--- config.mk ---
export PLATFORM = ihp-sg13g2
export DESIGN_NAME = uart_rx_frame_check
export DESIGN_NICKNAME = d
export VERILOG_FILES = /design/src/rtl/uart_rx_frame_check.sv
export SDC_FILE = /design/constraint.sdc
export NUM_CORES = 1
export LEC_CHECK = 0
export ABC_AREA = 1
export ABC_CLOCK_PERIOD_IN_PS = 1170
export BUFFER_PORTS_ARGS = -buffer_cell sg13g2_buf_1
export CAP_MARGIN = 20
export CORE_AREA = 20 20 108 111
export DETAILED_ROUTE_END_ITERATION = 12
export DIE_AREA = 0 0 128 131
export PLACE_DENSITY = 0.8
export SYNTH_ARGS = -nofsm -noshare
export SYNTH_HDL_FRONTEND = slang
export SYNTH_SLANG_ARGS = --single-unit
--- constraint.sdc ---
create_clock -name CLK -period 1.17 [get_ports CLK]
set_input_delay 0.117 -clock CLK [delete_from_list [all_inputs] [get_ports CLK]]
set_output_delay 0.117 -clock CLK [all_outputs]
set_load 0.05 [all_outputs]
--- src/rtl/uart_rx_frame_check.sv ---
// uart_rx_frame_check
// Clocked UART receive frame checker. Takes one majority-voted bit per strobe
// from the RX sampler, deserialises LSB-first data, checks parity (even, odd,
// mark, space or none) and one or two stop bits. It reports per-frame error
// flags and keeps saturating error counters.
//
// Ports
//   CLK          system clock, rising edge
//   RST          asynchronous active-low reset
//   PAR_EN       parity bit present (latched on frame_start)
//   PAR_TYP      00 even, 01 odd, 10 mark, 11 space (latched on frame_start)
//   STOP_BITS    0 = one stop bit, 1 = two (latched on frame_start)
//   frame_start  validated start bit; restarts the frame from any state
//   bit_strb     sampled_bit is valid this cycle
//   sampled_bit  received bit value
//   err_clr      synchronous clear of both error counters
//   P_data       received data, bit 0 = first data bit received
//   data_valid   one-cycle pulse at frame completion
//   par_err      parity error of the last completed frame
//   stp_err      stop error of the last completed frame
//   busy         frame in progress
//   par_err_cnt  saturating count of frames with par_err
//   stp_err_cnt  saturating count of frames with stp_err
module uart_rx_frame_check #(
  parameter int unsigned DATA_WIDTH = 8,
  parameter int unsigned CNT_WIDTH  = 8
) (
  input  logic                  CLK,
  input  logic                  RST,
  input  logic                  PAR_EN,
  input  logic [1:0]            PAR_TYP,
  input  logic                  STOP_BITS,
  input  logic                  frame_start,
  input  logic                  bit_strb,
  input  logic                  sampled_bit,
  input  logic                  err_clr,
  output logic [DATA_WIDTH-1:0] P_data,
  output logic                  data_valid,
  output logic                  par_err,
  output logic                  stp_err,
  output logic                  busy,
  output logic [CNT_WIDTH-1:0]  par_err_cnt,
  output logic [CNT_WIDTH-1:0]  stp_err_cnt
);

  localparam int unsigned BW = $clog2(DATA_WIDTH);
  localparam logic [BW-1:0]        BIT_LAST = BW'(DATA_WIDTH - 1);
  localparam logic [BW-1:0]        BIT_ONE  = BW'(1);
  localparam logic [CNT_WIDTH-1:0] CNT_ONE  = CNT_WIDTH'(1);

  typedef enum logic [2:0] {
    IDLE,
    DATA,
    PARITY,
    STOP1,
    STOP2,
    DONE
  } state_e;

  state_e                  state_q, state_d;
  logic [BW-1:0]           bit_cnt_q, bit_cnt_d;
  logic [DATA_WIDTH-1:0]   shift_q, shift_d;
  logic                    xor_q, xor_d;
  logic                    par_mis_q, par_mis_d;
  logic                    stp_acc_q, stp_acc_d;
  logic                    par_en_q, par_en_d;
  logic [1:0]              par_typ_q, par_typ_d;
  logic                    stop_bits_q, stop_bits_d;
  logic [DATA_WIDTH-1:0]   p_data_q, p_data_d;
  logic                    par_err_q, par_err_d;
  logic                    stp_err_q, stp_err_d;
  logic [CNT_WIDTH-1:0]    par_cnt_q, par_cnt_d;
  logic [CNT_WIDTH-1:0]    stp_cnt_q, stp_cnt_d;
  logic                    par_exp;
  logic                    finish;

  // Expected parity bit for the latched mode.
  always_comb begin
    par_exp = 1'b0;
    case (par_typ_q)
      2'b00:   par_exp = xor_q;
      2'b01:   par_exp = ~xor_q;
      2'b10:   par_exp = 1'b1;
      default: par_exp = 1'b0;
    endcase
  end

  always_comb begin
    state_d     = state_q;
    bit_cnt_d   = bit_cnt_q;
    shift_d     = shift_q;
    xor_d       = xor_q;
    par_mis_d   = par_mis_q;
    stp_acc_d   = stp_acc_q;
    par_en_d    = par_en_q;
    par_typ_d   = par_typ_q;
    stop_bits_d = stop_bits_q;
    p_data_d    = p_data_q;
    par_err_d   = par_err_q;
    stp_err_d   = stp_err_q;
    par_cnt_d   = par_cnt_q;
    stp_cnt_d   = stp_cnt_q;
    finish      = 1'b0;

    if (frame_start) begin
      // Start (or abort and restart) a frame; any same-cycle strobe is dropped.
      state_d     = DATA;
      bit_cnt_d   = '0;
      xor_d       = 1'b0;
      par_mis_d   = 1'b0;
      stp_acc_d   = 1'b0;
      par_en_d    = PAR_EN;
      par_typ_d   = PAR_TYP;
      stop_bits_d = STOP_BITS;
    end else begin
      case (state_q)
        DATA: begin
          if (bit_strb) begin
            shift_d   = {sampled_bit, shift_q[DATA_WIDTH-1:1]};
            xor_d     = xor_q ^ sampled_bit;
            bit_cnt_d = bit_cnt_q + BIT_ONE;
            if (bit_cnt_q == BIT_LAST) begin
              state_d = par_en_q ? PARITY : STOP1;
            end
          end
        end
        PARITY: begin
          if (bit_strb) begin
            par_mis_d = (sampled_bit != par_exp);
            state_d   = STOP1;
          end
        end
        STOP1: begin
          if (bit_strb) begin
            stp_acc_d = stp_acc_q | ~sampled_bit;
            if (stop_bits_q) begin
              state_d = STOP2;
            end else begin
              finish = 1'b1;
            end
          end
        end
        STOP2: begin
          if (bit_strb) begin
            stp_acc_d = stp_acc_q | ~sampled_bit;
            finish    = 1'b1;
          end
        end
        DONE: begin
          state_d = IDLE;
          if (par_err_q && (par_cnt_q != '1)) par_cnt_d = par_cnt_q + CNT_ONE;
          if (stp_err_q && (stp_cnt_q != '1)) stp_cnt_d = stp_cnt_q + CNT_ONE;
        end
        default: ;
      endcase
    end

    // Results are registered on the last stop strobe so that they are
    // visible together with data_valid while the FSM sits in DONE.
    if (finish) begin
      state_d   = DONE;
      p_data_d  = shift_q;
      par_err_d = par_en_q & par_mis_q;
      stp_err_d = stp_acc_q | ~sampled_bit;
    end

    if (err_clr) begin
      par_cnt_d = '0;
      stp_cnt_d = '0;
    end
  end

  always_ff @(posedge CLK or negedge RST) begin
    if (!RST) begin
      state_q     <= IDLE;
      bit_cnt_q   <= '0;
      shift_q     <= '0;
      xor_q       <= 1'b0;
      par_mis_q   <= 1'b0;
      stp_acc_q   <= 1'b0;
      par_en_q    <= 1'b0;
      par_typ_q   <= '0;
      stop_bits_q <= 1'b0;
      p_data_q    <= '0;
      par_err_q   <= 1'b0;
      stp_err_q   <= 1'b0;
      par_cnt_q   <= '0;
      stp_cnt_q   <= '0;
    end else begin
      state_q     <= state_d;
      bit_cnt_q   <= bit_cnt_d;
      shift_q     <= shift_d;
      xor_q       <= xor_d;
      par_mis_q   <= par_mis_d;
      stp_acc_q   <= stp_acc_d;
      par_en_q    <= par_en_d;
      par_typ_q   <= par_typ_d;
      stop_bits_q <= stop_bits_d;
      p_data_q    <= p_data_d;
      par_err_q   <= par_err_d;
      stp_err_q   <= stp_err_d;
      par_cnt_q   <= par_cnt_d;
      stp_cnt_q   <= stp_cnt_d;
    end
  end

  assign P_data      = p_data_q;
  assign par_err     = par_err_q;
  assign stp_err     = stp_err_q;
  assign data_valid  = (state_q == DONE);
  assign busy        = (state_q != IDLE);
  assign par_err_cnt = par_cnt_q;
  assign stp_err_cnt = stp_cnt_q;

endmodule
==> flow_metrics.tcl, run 1 <==
set metrics [dict create \
    cts_hold_buf 0 \
    drc 0 \
    drt_first_iter_violations 105 \
    core_sq_mm 0.00764 \
    vias_per_cell 5.53 \
    numPortBuffers 37 \
    syn_inst 267 \
    crit_path_start_kind "flip-flop" \
    synth_area_leaders "dfrbpq_1 (55%), nand2_1 (10%), nand3_1 (5.2%), o21ai_1 (5.0%), nor2_1 (4.7%)" \
    vias 1851 \
    whs_path_depth 3 \
    gr-total-overflow 0 \
    hold_ws_ns 0.0441 \
    clk_pin_slew_ns 0.04 \
    postSynthAreaPerCell_sq_um 15.5 \
    crit_fanout 7 \
    switching_share_pct 26.9 \
    power_density_mw_per_mm2 933 \
    cts_sinks 47 \
    drt_wl_total_mm 6.88 \
    place_area_sq_mm 0.00456 \
    fin_crit_sh_pct 92.8 \
    ys_ff_latch 47 \
    reg2reg_depth 7 \
    root_buffer "buf_4" \
    htreeDepth 3 \
    required_ns 1.28 \
    skew_ns 0.00315 \
    antenna_found_initial 0 \
    routedWlPerCell_um 20.5 \
    die_y_um 131 \
    dr.pass1.iters 4 \
    synth-warning-count 1 \
    numCtsBuffers 9 \
    setup_viol 0 \
    grt_max_degree 9 \
    syn-num-nets 277 \
    fmax_mhz 921 \
    cts_tree "done" \
    hold_path.class "input pin to flip-flop" \
    synth_cell_type_count 25 \
    internal_power_mw 3.24 \
    synth_top_area_share_pct 55.5 \
    final_cell_area_sq_mm 0.00474 \
    drive_above_1_share_pct 10.7 \
    postLayoutCoreUtil_pct 62.1 \
    synth_largest_area_cell "dfrbpq_1" \
    grt_pass1_vias 1865 \
    pwr-share-seq_pct 63.0 \
    nets 346 \
    reg2reg_to "stp_err_cnt[1]" \
    die_x_um 128 \
    hp-start "STOP_BITS" \
    drv_fanout 0 \
    finalSetupTns_ns 0 \
    final_cell_mix "nand2_1 (58), buf_1 (54), dfrbpq_1 (44)" \
    maxSlewHeadroom_pct 90.7 \
    finalHoldViolCount 0 \
    ant_nets 0 \
    crit_arrival_ns 1.20 \
    rrSetupSlack_ns 0.08 \
    tightestPinTransition_ns 0.233 \
    ys.flop_type "dfrbpq_1" \
    io_pins 38 \
    slew_viol_final 0 \
    status "finished, final reports clean" \
    rsz0062_at_grt "false" \
    seq_area_frac_synth_pct 55.5 \
    p_leak_nw 198 \
    r2r-start "state_q[2]" \
    clk_latency_ns 0.23 \
    die_area_sq_mm 0.0168 \
    grt_usage_pct 5.87 \
    taps 0 \
    fin_crit_ns 1.09 \
    end_kind "flip-flop" \
    final_common_cell "nand2_1" \
    peakVddDrop_uv 7270 \
    gp_congestion 0.497 \
    antennaDiodeCount 0 \
    num_rows 23 \
    dp_hpwl_mm 5.47 \
    grt_pass1_wl_mm 11.1 \
    critPathKind "flip-flop to flip-flop" \
    syn-cell-area_sq_mm 0.00415 \
    maxCapViolCount 0 \
    syn_to_final_growth_pct 14.3 \
    pwr-share-comb_pct 23.1 \
    setup_slack_ns 0.0837 \
    cts_max_path_buffers 2 \
    p_clk_share_pct 13.9 \
    p_sw_mw 1.19 \
    floorplan.initialDensity_pct 54.4 \
    place_worst_setup_slack_ns 0.0868 \
    hold_end "stop_bits_q" \
]
## routing by layer
layer | up-vias | track usage, % | routed length, um
Metal2 | 772 | 14.7 | 3700
Metal3 | 39 | 9.27 | 3020
Metal1 | 1040 | - | -
Metal5 | - | 0 | 0
Metal4 | 0 | 0 | 163
## through the flow
step	std cells	total power [mW]
floorplan	267	3.52
global route	335	4.62
global placement	323	3.78
finish	335	4.43
CTS	333	4.42
detailed placement	323	3.81
## worst max-delay path, stage by stage (launching register included)
cell and delay (ns):
dfrbpq_1 0.25, nand3_1 0.10, buf_4 0.10, nor3_2 0.17, nand2_2 0.15, nor2_1 0.10
nand2_1 0.07, nand2_1 0.04
## sequential cells by signal (all words and copies together) (netlist names)
signal / count
state_q: 3
par_err: 1
xor_q: 1
shift_q: 8
stp_err_cnt: 8
stp_err: 1
par_typ_q: 2
P_data: 8
bit_cnt_q: 3
par_en_q: 1
par_mis_q: 1
par_err_cnt: 8
stop_bits_q: 1
stp_acc_q: 1
## worst max-delay path by stage
stage,cells after the start,end,start,slack (ns)
2_1_floorplan,8,stp_err_cnt[6],stp_err_cnt[0],0.004
5_1_grt,7,stp_err_cnt[1],state_q[2],0.003
3_5_place_dp,8,P_data[5],state_q[1],0.09
6_report,7,stp_err_cnt[1],state_q[2],0.08
3_3_place_gp,6,par_err_cnt[3],state_q[2],0.11
4_1_cts,4,data_valid,state_q[0],0.02
## synth_stat cells, drive strengths merged, types with 2 or more instances
| master | instances |
|---|---|
| dfrbpq | 47 |
| inv | 31 |
| nor3 | 12 |
| xor2 | 3 |
| a21oi | 10 |
| o21ai | 23 |
| mux2 | 4 |
| nor2 | 29 |
| and3 | 2 |
| nand3 | 24 |
| nand4 | 2 |
| nor2b | 6 |
| buf | 6 |
| nand2 | 63 |
## cell families (layout without fill, tap and decap cells)
kind of cell	count (synthesis)	count (layout)	share of synthesized area, %
AO/OA/AOI/OAI	35	35	7.82
XOR/XNOR	4	4	1.40
buffers and inverters	37	105	5.77
flip-flops	47	47	55.5
multiplexers	4	4	1.75
AND/OR/NAND/NOR	140	140	27.8
## what timing repair did
item,CTS,global route
endpoints found under the setup margin,0,22
setup buffers,0,2
resized for setup,0,9
## area by class of cell
class	count	area, sq um
clock inverters	1	5.44
inverters	31	174
clock buffers	9	131
flip-flops and latches	47	2310
repair buffers	64	503
fillers	415	2890
multi-input cells	183	1620
## power by group through the flow
| stage | logic, mW | registers, mW | clock network, mW |
|---|---|---|---|
| finish | 1.02 | 2.79 | 0.616 |
| global route | 1.12 | 2.81 | 0.689 |
| CTS | 1.01 | 2.78 | 0.633 |
| detailed placement | 1.00 | 2.81 | 0 |
| global placement | 0.985 | 2.80 | 0 |
| floorplan | 0.516 | 3.00 | 0 |
Note: power is estimated with default switching activity, not from simulation.
==> run 2: changes to the inputs <==
--- a/config.mk
+++ b/config.mk
@@ -5,14 +5,16 @@
 export SDC_FILE = /design/constraint.sdc
 export NUM_CORES = 1
 export LEC_CHECK = 0
-export ABC_AREA = 1
 export ABC_CLOCK_PERIOD_IN_PS = 1170
 export BUFFER_PORTS_ARGS = -buffer_cell sg13g2_buf_1
 export CAP_MARGIN = 20
-export CORE_AREA = 20 20 108 111
+export CELL_PAD_IN_SITES_DETAIL_PLACEMENT = 2
+export CELL_PAD_IN_SITES_GLOBAL_PLACEMENT = 2
+export CORE_AREA = 20 20 124 127
 export DETAILED_ROUTE_END_ITERATION = 12
-export DIE_AREA = 0 0 128 131
+export DIE_AREA = 0 0 144 147
 export PLACE_DENSITY = 0.8
+export REMOVE_ABC_BUFFERS = 1
 export SYNTH_ARGS = -nofsm -noshare
 export SYNTH_HDL_FRONTEND = slang
 export SYNTH_SLANG_ARGS = --single-unit
==> run 2 against run 1 <==
Via count fell by 9.1%. Combinational power rose by 20%. Cell area fell by 0.11%. Global-route usage fell by 0.65 points. Synthesized area fell by 1.0%. Sequential cell count did not move. Clock skew rose by 0.0041 ns. Critical path depth did not move. Synthesized cell count fell by 23%. Largest power group unchanged. Highest routed layer unchanged.
==> flow_metrics.tcl, run 2 <==
set metrics [dict create \
    status "finished, final reports clean" \
    reg2reg_to "state_q[2]" \
    ant_nets 0 \
    synth_top_area_share_pct 56.1 \
    drc 0 \
    critPathKind "flip-flop to flip-flop" \
    synth_area_leaders "dfrbpq_1 (56%), mux2_1 (8.4%), nor2_1 (4.2%), xor2_1 (3.5%), nand3_1 (2.7%)" \
    numCtsBuffers 9 \
    synth_cell_type_count 31 \
    hold_ws_ns 0.0396 \
    rrSetupSlack_ns 0.03 \
    vias 1683 \
    nets 296 \
    fin_crit_ns 1.14 \
    reg2reg_depth 7 \
    syn_inst 205 \
    drive_above_1_share_pct 13.0 \
    cts_max_path_buffers 2 \
    numPortBuffers 37 \
    rsz0062_at_grt "true" \
    die_x_um 144 \
    synth_most_common_cell "dfrbpq_1" \
    power_density_mw_per_mm2 985 \
    maxCapViolCount 0 \
    hold_path.class "input pin to flip-flop" \
    crit_path_start_kind "flip-flop" \
    hold_end "par_en_q" \
    seq_area_frac_synth_pct 56.1 \
    cts_tree "done" \
    grt_pass1_vias 1880 \
    fmax_mhz 874 \
    postSynthAreaPerCell_sq_um 20.0 \
    dp_hpwl_mm 6.17 \
    taps 0 \
    io_pins 38 \
    cts_hold_buf 0 \
    maxSlewHeadroom_pct 90.3 \
    floorplan.initialDensity_pct 38.8 \
    syn-cell-area_sq_mm 0.00411 \
    finalSetupTns_ns 0 \
    tightestPinTransition_ns 0.244 \
    grt_pass1_wl_mm 12.4 \
    drt_first_iter_violations 45 \
    htreeDepth 3 \
    antennaDiodeCount 0 \
    grt_max_degree 9 \
    synth_largest_area_cell "dfrbpq_1" \
    crit_arrival_ns 1.24 \
    clk_latency_ns 0.23 \
    p_leak_nw 383 \
    die_y_um 147 \
    setup_viol 0 \
    fin_crit_sh_pct 97.8 \
    required_ns 1.26 \
    num_rows 27 \
    yosys-top-cells-count "dfrbpq_1 (47), nor2_1 (24), mux2_1 (19)" \
    final_cell_mix "buf_1 (69), dfrbpq_1 (44), nor2_1 (23)" \
    r2r-start "state_q[1]" \
    drv_fanout 0 \
    crit_fanout 5 \
    vias_per_cell 5.91 \
    cts_sinks 47 \
    routedWlPerCell_um 27.5 \
    ys_ff_latch 47 \
    core_sq_mm 0.0106 \
    grt_usage_pct 5.21 \
    skew_ns 0.00723 \
    die_area_sq_mm 0.0212 \
    ys.flop_type "dfrbpq_1" \
    root_buffer "buf_4" \
    slew_viol_final 0 \
    syn_to_final_growth_pct 15.4 \
    gr-total-overflow 0 \
    end_kind "flip-flop" \
    gp_congestion 0.517 \
    whs_path_depth 3 \
    peakVddDrop_uv 6530 \
    drt_wl_total_mm 7.85 \
    synth-warning-count 1 \
    dr.pass1.iters 4 \
    clk_pin_slew_ns 0.05 \
    antenna_found_initial 0 \
    hp-start "PAR_EN" \
    finalHoldViolCount 0 \
    final_common_cell "buf_1" \
]
-- run 2: worst max-delay path by stage --
stage / start / end
2_1_floorplan: state_q[0] / state_q[1]
3_3_place_gp: state_q[0] / par_err_cnt[5]
3_5_place_dp: state_q[0] / par_err_cnt[6]
4_1_cts: state_q[2] / data_valid
5_1_grt: state_q[0] / stp_err_cnt[3]
6_report: state_q[1] / state_q[2]
-- run 2: layer usage --
metal	track usage, %	routed length, um	share of wire (%)	vias to the layer above
Metal1	-	-	-	904
Metal2	13.1	4370	56	773
Metal3	8.35	3450	44	6
Metal4	0	24	0.31	0
Metal5	0	0	0	-
-- run 2: kinds of logic (layout without fill, tap and decap cells) --
group,Yosys count,in the layout,share of synthesized area [%]
buf+inv,17,97,5.70
xor+xnor,16,16,5.65
compound gates,23,23,5.56
mux,19,19,8.39
simple gates,83,83,18.6
flops,47,47,56.1
-- run 2: power breakdown --
group          switching, mW  internal, mW  total (mW)
Sequential             0.174          2.65        2.82
Combinational          0.716         0.502        1.22
Clock                  0.339         0.285       0.625
Total                   1.23          3.44        4.67
-- run 2: layout make-up --
type / count / area (sq um)
fill: 673 / 5840
sequential: 47 / 2310
multi-input combinational: 141 / 1610
timing repair buffer: 78 / 631
clock buffer: 9 / 131
inverter: 9 / 49.0
clock inverter: 1 / 5.44
-- run 2: stage by stage --
| step | power, mW | cell area [sq um] | worst slack, ns | cells | utilization, % |
|---|---|---|---|---|---|
| 2_1_floorplan | 3.56 | 3920 | -0.0752 | 197 | - |
| 6_report | 4.67 | 4740 | 0.0253 | 285 | 44.8 |
| 5_1_grt | 4.88 | 4740 | -0.0644 | 285 | 44.8 |
| 3_5_place_dp | 3.97 | 4450 | -0.115 | 264 | 42.0 |
| 4_1_cts | 4.62 | 4610 | -0.000590 | 277 | 43.6 |
| 3_3_place_gp | 3.92 | 4450 | -0.0153 | 264 | 42.0 |
-- run 2: timing repair --
item / CTS / global route
pin swaps: 2 / 12
endpoints found under the setup margin: 12 / 25
resized for setup: 3 / 12
setup buffers: 3 / 8
hold endpoints to repair: 0 / 0
-- run 2: critical path, stage by stage (launching register included) --
cell	delay [ns]
dfrbpq_2	0.21
buf_1	0.09
nor2_2	0.11
or4_1	0.13
nand2_2	0.07
or2_1	0.15
or2_1	0.12
a221oi_1	0.14
==> run 3: changes to the inputs <==
--- a/config.mk
+++ b/config.mk
@@ -5,15 +5,16 @@
 export SDC_FILE = /design/constraint.sdc
 export NUM_CORES = 1
 export LEC_CHECK = 0
+export ABC_AREA = 1
 export ABC_CLOCK_PERIOD_IN_PS = 1170
 export BUFFER_PORTS_ARGS = -buffer_cell sg13g2_buf_1
 export CAP_MARGIN = 20
 export CELL_PAD_IN_SITES_DETAIL_PLACEMENT = 2
 export CELL_PAD_IN_SITES_GLOBAL_PLACEMENT = 2
-export CORE_AREA = 20 20 124 127
+export CORE_AREA = 20 20 127 130
 export DETAILED_ROUTE_END_ITERATION = 12
-export DIE_AREA = 0 0 144 147
-export PLACE_DENSITY = 0.8
+export DIE_AREA = 0 0 147 150
+export PLACE_DENSITY = 0.82
 export REMOVE_ABC_BUFFERS = 1
 export SYNTH_ARGS = -nofsm -noshare
 export SYNTH_HDL_FRONTEND = slang
==> run 3 against run 2 <==
First-iteration DRC count up 100%. Global-route usage up 0.18 points. Clock-buffer cell count unchanged. Routed wire length up 10%. Sequential share of layout area down 1.4 points. Non-clock buffer count up 4. Clock power up 3%. Register-to-register slack better by 0.02 ns. Critical path type unchanged. Combinational power down 9.8%. Highest routed layer unchanged. Sequential power down 1%. Critical path depth up 1. Cell count up 24%.
==> flow_metrics.tcl, run 3 (same netlist as run 1, synthesis figures left out) <==
set metrics [dict create \
    grt_max_degree 9 \
    cts_hold_buf 0 \
    fill_cells 776 \
    slew_viol_final 0 \
    crit_arrival_ns 1.24 \
    drt_wl_total_mm 8.64 \
    hold_path.class "input pin to flip-flop" \
    dr.pass1.iters 4 \
    numCtsBuffers 9 \
    final_cell_mix "buf_1 (73), nand2_1 (58), dfrbpq_1 (44)" \
    fin_crit_sh_pct 96.1 \
    maxSlewHeadroom_pct 90.5 \
    clk_pin_slew_ns 0.05 \
    drc 0 \
    place_inst 326 \
    place_worst_setup_slack_ns -0.00473 \
    io_pins 38 \
    peakVddDrop_uv 7850 \
    grt_usage_pct 5.39 \
    crit_fanout 5 \
    core_sq_mm 0.0113 \
    fin_crit_ns 1.12 \
    die_area_sq_mm 0.0221 \
    finalHoldViolCount 0 \
    setup_viol 0 \
    vias_per_cell 5.72 \
    pwr-share-comb_pct 24.4 \
    setup_slack_ns 0.0459 \
    vias 2018 \
    nets 364 \
    required_ns 1.29 \
    p_clk_share_pct 14.2 \
    drv_fanout 0 \
    num_rows 28 \
    antennaDiodeCount 0 \
    use_metal3_pct 8.60 \
    power_density_mw_per_mm2 926 \
    use_metal4_pct 0 \
    root_buffer "buf_4" \
    internal_power_mw 3.26 \
    status "finished, final reports clean" \
    cts_max_path_buffers 2 \
    htreeDepth 3 \
    taps 0 \
    ant_nets 0 \
    critPathKind "flip-flop to flip-flop" \
    antenna_found_initial 0 \
    clk_latency_ns 0.23 \
    tightestPinTransition_ns 0.238 \
    die_x_um 147 \
    stdcell_count 353 \
    drive_above_1_share_pct 10.2 \
    numPortBuffers 37 \
    grt_pass1_vias 2207 \
    fmax_mhz 890 \
    routedWlPerCell_um 24.5 \
    grt_busiest_layer "Metal2" \
    cts_tree "done" \
    pwr-share-seq_pct 61.4 \
    p_leak_nw 407 \
    p_sw_mw 1.26 \
    use_metal2_pct 13.6 \
    gr-total-overflow 0 \
    final_common_cell "buf_1" \
    syn_to_final_growth_pct 17.6 \
    floorplan.initialDensity_pct 36.8 \
    skew_ns 0.00618 \
    dp_hpwl_mm 6.65 \
    gp_congestion 0.500 \
    drt_first_iter_violations 91 \
    crit_path_start_kind "flip-flop" \
    finalSetupTns_ns 0 \
    grt_pass1_wl_mm 13.5 \
    switching_share_pct 27.9 \
    maxCapViolCount 0 \
    cts_sinks 47 \
    die_y_um 150 \
    end_kind "flip-flop" \
]
run 3: cell types whose count changed in the layout (fill, tap and decap cells not counted), sizes merged, moves of 3 or more:
cell   change
nor3       +4
xnor2      -5
xor2       -7
a21oi      +3
nand3     +12
mux2      -15
nand2     +51
nor4       -5
o21ai     +13
buf        +4
inv       +22
run 3: path summary, 6_finish.rpt:
check / from / to / slack, ns / cells past startpoint
hold / removal: STOP_BITS / stop_bits_q / 0.05 / 3
hold reg to reg: P_data[6] / P_data[6] / 0.29 / 2
max in group asynchronous: RST / P_data[2] / 0.64 / 2
min in group asynchronous: RST / par_mis_q / 0.22 / 1
setup / recovery: state_q[1] / par_err_cnt[6] / 0.05 / 8
setup reg to reg: state_q[1] / par_err_cnt[6] / 0.05 / 8
run 3: worst max-delay path: stages, from the launching register on:
cell	delay [ns]
dfrbpq_2	0.22
inv_4	0.03
nand3_1	0.10
buf_4	0.11
nor3_2	0.18
buf_1	0.13
nand3_1	0.11
nor2_1	0.08
nor3_1	0.05
run 3: power groups by stage:
stage / logic [mW] / clock network, mW / registers [mW]
final: 1.10 / 0.641 / 2.78
after detailed placement: 1.05 / 0 / 2.81
after global placement: 1.02 / 0 / 2.79
after global routing: 1.22 / 0.708 / 2.81
after floorplan: 0.496 / 0 / 3.00
after CTS: 1.06 / 0.660 / 2.78
run 3: metrics by stage:
stage | power, mW | area (sq um) | utilization, % | hold slack [ns]
after detailed placement | 3.86 | 4590 | 40.7 | 0.279
after global routing | 4.74 | 4880 | 43.3 | 0.0271
after CTS | 4.50 | 4730 | 41.9 | 0.0388
after global placement | 3.81 | 4590 | 40.7 | 0.277
after floorplan | 3.50 | 4090 | - | 0.170
final | 4.52 | 4880 | 43.3 | 0.0453
run 3: layout make-up:
type	count	area, sq um	share of cell area, %
repair buffers	82	637	13.0
multi-input cells	183	1630	33.3
inverters	31	174	3.57
clock inverters	1	5.44	0.111
clock buffers	9	131	2.68
flip-flops and latches	47	2310	47.3
run 3: per-layer routing:
layer | vias up | wire length [um]
Metal5 | - | 0
Metal4 | 0 | 52
Metal3 | 14 | 3720
Metal2 | 924 | 4870
Metal1 | 1080 | -
run 3: repair_timing:
| action | CTS | global route |
|---|---|---|
| gates cloned | 0 | 0 |
| pin swaps | 0 | 8 |
| setup buffers | 0 | 18 |
| endpoints found under the setup margin | 12 | 33 |
| gates resized for setup | 2 | 8 |
